<file path="src/rtl/uart_pkg.sv">
// Shared definitions for the buffered UART transmitter: FSM state
// encodings and the default bit period (12 MHz system clock, 115200 baud).
package uart_pkg;

  localparam int DEFAULT_CLKS_PER_BIT = 104;

  typedef enum logic [2:0] {
    TX_IDLE   = 3'd0,
    TX_START  = 3'd1,
    TX_DATA   = 3'd2,
    TX_PARITY = 3'd3,
    TX_STOP   = 3'd4
  } tx_state_t;

  // Even parity bit of a byte (1 when the byte holds an odd number of ones).
  function automatic logic even_parity(input logic [7:0] b);
    return ^b;
  endfunction

endpackage

</file>
<file path="src/rtl/uart_tx_buffered_if.sv">
// Byte handshake between the command-line monitor (master) and the
// buffered UART transmitter (slave).
interface uart_tx_buffered_if;
  logic [7:0] send_data;
  logic       data_avail;
  logic       send_strobe;

  modport master (output send_data, output data_avail, input send_strobe);
  modport slave  (input send_data, input data_avail, output send_strobe);
endinterface

</file>
<file path="src/rtl/uart_tx_fifo.sv">
// Single-clock byte FIFO. A push and a pop in the same cycle are accepted at
// any level: when empty the written byte is forwarded straight to rd_data,
// when full the pop frees the slot the push reuses.
module uart_tx_fifo #(
  parameter int FIFO_DEPTH = 16
) (
  input  logic                          clock,
  input  logic                          reset,
  input  logic                          push,
  input  logic [7:0]                    wr_data,
  input  logic                          pop,
  output logic [7:0]                    rd_data,
  output logic                          full,
  output logic                          empty,
  output logic [$clog2(FIFO_DEPTH):0]   level
);
  localparam int AW = $clog2(FIFO_DEPTH);
  localparam int LW = AW + 1;

  logic [7:0]    mem [FIFO_DEPTH];
  logic [AW-1:0] wr_ptr;
  logic [AW-1:0] rd_ptr;
  logic          do_push;
  logic          do_pop;

  assign full    = (level == LW'(FIFO_DEPTH));
  assign empty   = (level == '0);
  assign do_push = push && (!full || pop);
  assign do_pop  = pop && (!empty || push);
  assign rd_data = empty ? wr_data : mem[rd_ptr];

  // Storage array: data only, never reset.
  always_ff @(posedge clock) begin
    if (do_push) mem[wr_ptr] <= wr_data;
  end

  // Pointers wrap naturally because the depth is a power of two.
  always_ff @(posedge clock) begin
    if (reset) begin
      wr_ptr <= '0;
      rd_ptr <= '0;
      level  <= '0;
    end else begin
      if (do_push) wr_ptr <= wr_ptr + 1'b1;
      if (do_pop)  rd_ptr <= rd_ptr + 1'b1;
      if (do_push && !do_pop)      level <= level + 1'b1;
      else if (do_pop && !do_push) level <= level - 1'b1;
    end
  end
endmodule

</file>
<file path="src/rtl/uart_tx_buffered.sv">
// Buffered asynchronous serial transmitter fed by the monitor handshake.
// Bytes are queued in uart_tx_fifo and sent LSB-first, 8N1 by default.
// Define UART_TX_PARITY_EN to insert an even-parity bit (8E1).
module uart_tx_buffered
  import uart_pkg::*;
#(
  parameter int CLKS_PER_BIT = DEFAULT_CLKS_PER_BIT,
  parameter int FIFO_DEPTH   = 16
) (
  input  logic                        clock,
  input  logic                        reset,
  uart_tx_buffered_if.slave           mon,
  output logic                        tx,
  output logic                        busy,
  output logic [$clog2(FIFO_DEPTH):0] fifo_level
);
  localparam int LW = $clog2(FIFO_DEPTH) + 1;
  localparam int BW = $clog2(CLKS_PER_BIT);
  localparam logic [BW-1:0] BAUD_LOAD = BW'(CLKS_PER_BIT - 1);

  logic          capture;
  logic          armed;
  logic          pop;
  logic          fifo_full;
  logic          fifo_empty;
  logic [7:0]    fifo_rd_data;
  logic [LW-1:0] level_next;

  tx_state_t     state, state_next;
  logic [BW-1:0] baud, baud_next;
  logic [2:0]    bit_cnt, bit_cnt_next;
  logic [7:0]    shreg, shreg_next;
  logic          tx_next;
`ifdef UART_TX_PARITY_EN
  logic          par, par_next;
`endif

  // One push per offer: armed drops on capture and returns only once the
  // monitor has withdrawn data_avail.
  assign capture    = mon.data_avail && armed && !fifo_full;
  assign level_next = fifo_level + LW'(capture) - LW'(pop);
  assign busy       = (state != TX_IDLE) || !fifo_empty;

  uart_tx_fifo #(.FIFO_DEPTH(FIFO_DEPTH)) u_fifo (
    .clock   (clock),
    .reset   (reset),
    .push    (capture),
    .wr_data (mon.send_data),
    .pop     (pop),
    .rd_data (fifo_rd_data),
    .full    (fifo_full),
    .empty   (fifo_empty),
    .level   (fifo_level)
  );

  // Next-state, baud/bit counters, shifter and line level.
  always_comb begin
    state_next   = state;
    baud_next    = (baud == '0) ? baud : baud - 1'b1;
    bit_cnt_next = bit_cnt;
    shreg_next   = shreg;
    pop          = 1'b0;
    tx_next      = 1'b1;
    case (state)
      TX_IDLE: begin
        if (!fifo_empty) begin
          pop        = 1'b1;
          shreg_next = fifo_rd_data;
          state_next = TX_START;
          baud_next  = BAUD_LOAD;
        end
      end
      TX_START: begin
        if (baud == '0) begin
          state_next   = TX_DATA;
          baud_next    = BAUD_LOAD;
          bit_cnt_next = 3'd0;
        end
      end
      TX_DATA: begin
        if (baud == '0) begin
          baud_next = BAUD_LOAD;
          if (bit_cnt == 3'd7) begin
`ifdef UART_TX_PARITY_EN
            state_next = TX_PARITY;
`else
            state_next = TX_STOP;
`endif
          end else begin
            bit_cnt_next = bit_cnt + 1'b1;
            shreg_next   = shreg >> 1;
          end
        end
      end
`ifdef UART_TX_PARITY_EN
      TX_PARITY: begin
        if (baud == '0) begin
          state_next = TX_STOP;
          baud_next  = BAUD_LOAD;
        end
      end
`endif
      TX_STOP: begin
        // End of stop bit doubles as the IDLE decision so frames abut.
        if (baud == '0) begin
          if (!fifo_empty) begin
            pop        = 1'b1;
            shreg_next = fifo_rd_data;
            state_next = TX_START;
            baud_next  = BAUD_LOAD;
          end else begin
            state_next = TX_IDLE;
          end
        end
      end
      default: state_next = TX_IDLE;
    endcase
`ifdef UART_TX_PARITY_EN
    par_next = pop ? even_parity(fifo_rd_data) : par;
`endif
    case (state_next)
      TX_START:  tx_next = 1'b0;
      TX_DATA:   tx_next = shreg_next[0];
`ifdef UART_TX_PARITY_EN
      TX_PARITY: tx_next = par_next;
`endif
      default:   tx_next = 1'b1;
    endcase
  end

  // Control registers: FSM, counters, registered line, handshake.
  always_ff @(posedge clock) begin
    if (reset) begin
      state       <= TX_IDLE;
      baud        <= '0;
      bit_cnt     <= '0;
      tx          <= 1'b1;
      armed       <= 1'b1;
      mon.send_strobe <= 1'b1;
    end else begin
      state       <= state_next;
      baud        <= baud_next;
      bit_cnt     <= bit_cnt_next;
      tx          <= tx_next;
      if (capture)              armed <= 1'b0;
      else if (!mon.data_avail) armed <= 1'b1;
      mon.send_strobe <= !capture && (level_next != LW'(FIFO_DEPTH));
    end
  end

  // Data registers: shifter (and parity bit), no reset needed.
  always_ff @(posedge clock) begin
    shreg <= shreg_next;
`ifdef UART_TX_PARITY_EN
    par   <= par_next;
`endif
  end
endmodule

</file>
<file path="src/flat_wrapper.sv">
// flat-port wrapper written by rule: the top's interface ports become plain ports
module uart_tx_buffered_flat import uart_pkg::*;
#(
  parameter int CLKS_PER_BIT = DEFAULT_CLKS_PER_BIT,
  parameter int FIFO_DEPTH   = 16
)
  (clock, reset, tx, busy, fifo_level, mon_send_data, mon_data_avail, mon_send_strobe);
  uart_tx_buffered_if mon_i ();
  input  logic clock;
  input  logic reset;
  output logic tx;
  output logic busy;
  output logic [$clog2(FIFO_DEPTH):0] fifo_level;
  input wire logic [$bits(mon_i.send_data)-1:0] mon_send_data;
  input wire logic [$bits(mon_i.data_avail)-1:0] mon_data_avail;
  output wire logic [$bits(mon_i.send_strobe)-1:0] mon_send_strobe;
  assign mon_i.send_data = mon_send_data;
  assign mon_i.data_avail = mon_data_avail;
  assign mon_send_strobe = mon_i.send_strobe;
  uart_tx_buffered #(.CLKS_PER_BIT(CLKS_PER_BIT), .FIFO_DEPTH(FIFO_DEPTH)) u_core (.clock(clock), .reset(reset), .mon(mon_i), .tx(tx), .busy(busy), .fifo_level(fifo_level));
endmodule
</file>
<file path="config.mk">
export PLATFORM = ihp-sg13g2
export DESIGN_NAME = uart_tx_buffered_flat
export DESIGN_NICKNAME = d
export VERILOG_FILES = /design/src/rtl/uart_pkg.sv /design/src/rtl/uart_tx_buffered_if.sv /design/src/rtl/uart_tx_fifo.sv /design/src/rtl/uart_tx_buffered.sv /design/src/flat_wrapper.sv
export SDC_FILE = /design/constraint.sdc
export NUM_CORES = 1
export LEC_CHECK = 0
export BUFFER_PORTS_ARGS = -buffer_cell sg13g2_buf_2
export CORE_ASPECT_RATIO = 1.25
export CORE_UTILIZATION = 30
export CTS_CLUSTER_SIZE = 8
export DETAILED_ROUTE_END_ITERATION = 6
export SYNTH_ARGS = -nofsm -noshare
export SYNTH_HDL_FRONTEND = slang
export SYNTH_SLANG_ARGS = --single-unit
</file>
<file path="constraint.sdc">
create_clock -name clock -period 1.8 [get_ports clock]
set_input_delay 0.09 -clock clock [delete_from_list [all_inputs] [get_ports clock]]
set_output_delay 0.09 -clock clock [all_outputs]
set_load 0.05 [all_outputs]
</file>
==> summary.md <==
| Metric | Value |
|---|---|
| P&R area growth vs syn | 20.4% |
| Final Cell Area | 17400 sq um |
| GRT Metal4 Usage | 0% |
| Final Instance Count excl. Fillers | 826 |
| Final worst path period share | 87.9% |
| Initial Util | 30.5% |
| Top_reg_cell synth | dfrbpq_1 |
| Max-fanout violation count | 1 |
| GRT overflow | 0 |
| Worst skew pair latency | 0.38 ns |
| Htree depth | 5 |
| Most common cell in the netlist | dfrbpq_1 |
| Post-route ant nets | 0 |
| Worst setup EP type | register |
| CP top delay family | simple AND/OR/NAND/NOR gates |
| Post-synth cell types | 33 |
| GRT Metal2 Usage | 12.7% |
| DRT iter0 DRCs | 166 |
| Buffers on Ports | 18 |
| Worst-path fanout max | 8 |
| Clock transition at the registers of the reported paths | 0.03 ns |
| Layout fillers | 2876 |
| TAP cells | 0 |
| Routed WL | 23.0 mm |
| First-pass GRT wire length | 35.8 mm |
| DPL Wire Length | 16.8 mm |
| FF-to-FF path depth | 7 |
| Pre-Repair DR Iteration Count | 4 |
| VDD IR max | 0.00853 V |
| CP Cell Sequence | nor4_2 -> nand2_2 -> nor4_2 -> buf_1 -> nor2b_1 -> a21oi_1 -> nor2_1 |
| Most frequent cell on the critical path | nor4_2 |
| Core area | 47400 sq um |
| Number of global-route vias before repair | 5171 |
| Final net count | 830 |
| Layout cell share with drive strength beyond 1 | 10.5% |
| CTS max path bufs | 3 |
| Critical Path RT | 2.06 ns |
| Crit start category | register |
| Shortest period the worst path allows | 1.58 ns |
| Tot Pwr | 12600 uW |
| Synth area leader | dfrbpq_1 |
| Synth Register Bits | 169 |
| Syn_area_per_cell | 24.7 sq um |
| Worst Setup Path Type | reg -> reg |
| Sum of negative setup slack | 0 ns |
| Synth cell count leaders | 169 x dfrbpq_1, 130 x mux2_1, 39 x mux4_1 |
| Failing checks | fanout limit |
| Die Area | 64900 sq um |
| Worst slew pin tran | 0.514 ns |
| Vias/cell | 5.85 |
| Setup Skew | 0.0225 ns |
| WHS Path Cells | 3 |
| Gr busiest metal | Metal2 |
| Data arrival time of the worst path | 1.84 ns |
| CTS Buf Count | 49 |
| Routability cong. | 0.447 |
| Crit path depth | 7 |
| Max-slew headroom | 79.5% |
| N_diodes | 0 |
| Metal3 Track Usage GR | 7.33% |
| Post-Syn Instances | 587 |
| WL per Instance | 27.8 microns |
| Post-cts sizing count | 0 |
| Via count | 4836 |
| Crit path largest cell delay | 0.32 ns |
| Mapped Area | 14500 sq um |
| Power per cell area | 724 nW/um^2 |
| Buf/Inv on CP | 1 |
| TritonCTS clock tree | built |
| Hold WC Path Type | in -> reg |
| Pins over their slew limit | 0 |
| Root buffer cell | buf_8 |
| Max-cap violations | 0 |
| Ranking of synthesized cells by area | dfrbpq_1 57%, mux2_1 16%, mux4_1 10% |
| Die Y-Extent | 281 microns |
| Final setup violating endpoints | 0 |
| Status | complete, but fails checks |
| Antenna violations before repair | 0 |
| Num Clock Sinks | 169 |
| Critical path's slowest cell | nor4_2 |
| P_leak | 1.98 uW |
| Largest net degree at the start of global routing | 17 |
| I/O Pins | 19 |
| RSZ-0062 raised after global routing | false |
| Die width | 231 microns |
| Ys Warns | 1 |
| Final hold vios | 0 |
| Detailed-route DRC error count | 0 |
| GRT Total Usage | 4.84% |
| Fmax | 0.632 GHz |
| Post-place instance area | 15800 sq um |
| Register area share after synthesis | 57.2% |
| DP Cell Count | 761 |
| Post-synth top area share | 57.2% |
| Site row count | 64 |
==> per-stage QoR <==
stage	worst slack, ns	util, %	hold WS (ns)
after global routing	0.0634	36.8	0.0339
after detailed placement	0.196	33.3	0.230
after global placement	0.170	33.3	0.231
after floorplan	0.338	-	0.171
final	0.217	36.8	0.0706
after CTS	0.189	36.8	0.0603
==> state kept, by name, indices dropped and copies added, names as in the netlist, named ones only <==
signal	flops
u_core.u_fifo.level	5
u_core.state	3
u_core.armed	1
u_core.bit_cnt	3
u_core.baud	7
u_core.u_fifo.rd_ptr	4
u_core.mon.send_strobe	1
u_core.u_fifo.mem	128
u_core.shreg	8
u_core.u_fifo.wr_ptr	4
u_core.tx	1
==> area by class of cell <==
type,count,area [sq um],share of cell area [%]
clock buffer,49,1500,8.63
sequential,169,8280,47.5
tie,169,1230,7.04
timing repair buffer,73,709,4.07
multi-input combinational,349,5610,32.2
inverter,8,43.5,0.250
clock inverter,9,49.0,0.281
==> metal layers <==
layer   routed length, microns  vias up
Metal3                    9800       39
Metal4                     226        0
Metal2                   12900     2218
Metal5                       0        -
Metal1                       -     2579
==> cell families after synthesis <==
group / count (synthesis) / synth area share, %
buffers and inverters: 68 / 3.97
other: 1 / 0.0502
flip-flops: 169 / 57.2
XOR/XNOR: 16 / 1.60
multiplexers: 169 / 26.6
AND/OR/NAND/NOR: 122 / 7.59
AO/OA/AOI/OAI: 42 / 3.01
==> power breakdown <==
part,switching [uW],internal [uW]
clock network,1220,2650
logic,1180,1290
registers,291,5970
total,2690,9910
==> cells in the final DEF (no fill, tap or decap) <==
cell type / count
a21o_1: 3
a21oi_1: 10
a21oi_2: 2
a221oi_1: 2
a22oi_1: 12
and2_1: 9
and3_1: 5
buf_1: 37
buf_16: 16
buf_2: 24
buf_4: 1
buf_8: 37
dfrbpq_1: 169
dlygate4sd3_1: 7
inv_1: 17
mux2_1: 130
mux4_1: 39
nand2_1: 28
nand2_2: 1
nand2b_1: 7
nand3_1: 10
nand4_1: 3
nor2_1: 27
nor2_2: 2
nor2b_1: 10
nor3_1: 8
nor3_2: 1
nor4_1: 3
nor4_2: 3
o21ai_1: 13
or2_1: 3
or4_1: 2
tiehi: 169
xnor2_1: 7
xor2_1: 9
==> final timing paths <==
path | start | to | slack (ns)
worst max register to register | u_core.baud[0]$_SDFF_PP0_ | u_core.bit_cnt[0]$_SDFFE_PP0P_ | 0.22
worst min register to register | u_core.shreg[3]$_DFFE_PP_ | u_core.shreg[3]$_DFFE_PP_ | 0.28
worst max-delay path | u_core.baud[0]$_SDFF_PP0_ | u_core.bit_cnt[0]$_SDFFE_PP0P_ | 0.22
worst min-delay path | mon_send_data[2] | u_core.u_fifo.mem[10][2]$_DFFE_PP_ | 0.07
==> repair_timing <==
item	CTS	global route
hold buffers	7	0
hold endpoints to repair	11	0
setup buffers	0	0
==> worst register-to-register path, stage delays in order, from the launching register on <==
cell      delay (ns)
dfrbpq_1        0.23
nor4_2          0.32
nand2_2         0.19
nor4_2          0.28
buf_1           0.21
nor2b_1         0.13
a21oi_1         0.04
nor2_1          0.05
Note: power is estimated with default switching activity, not from simulation.
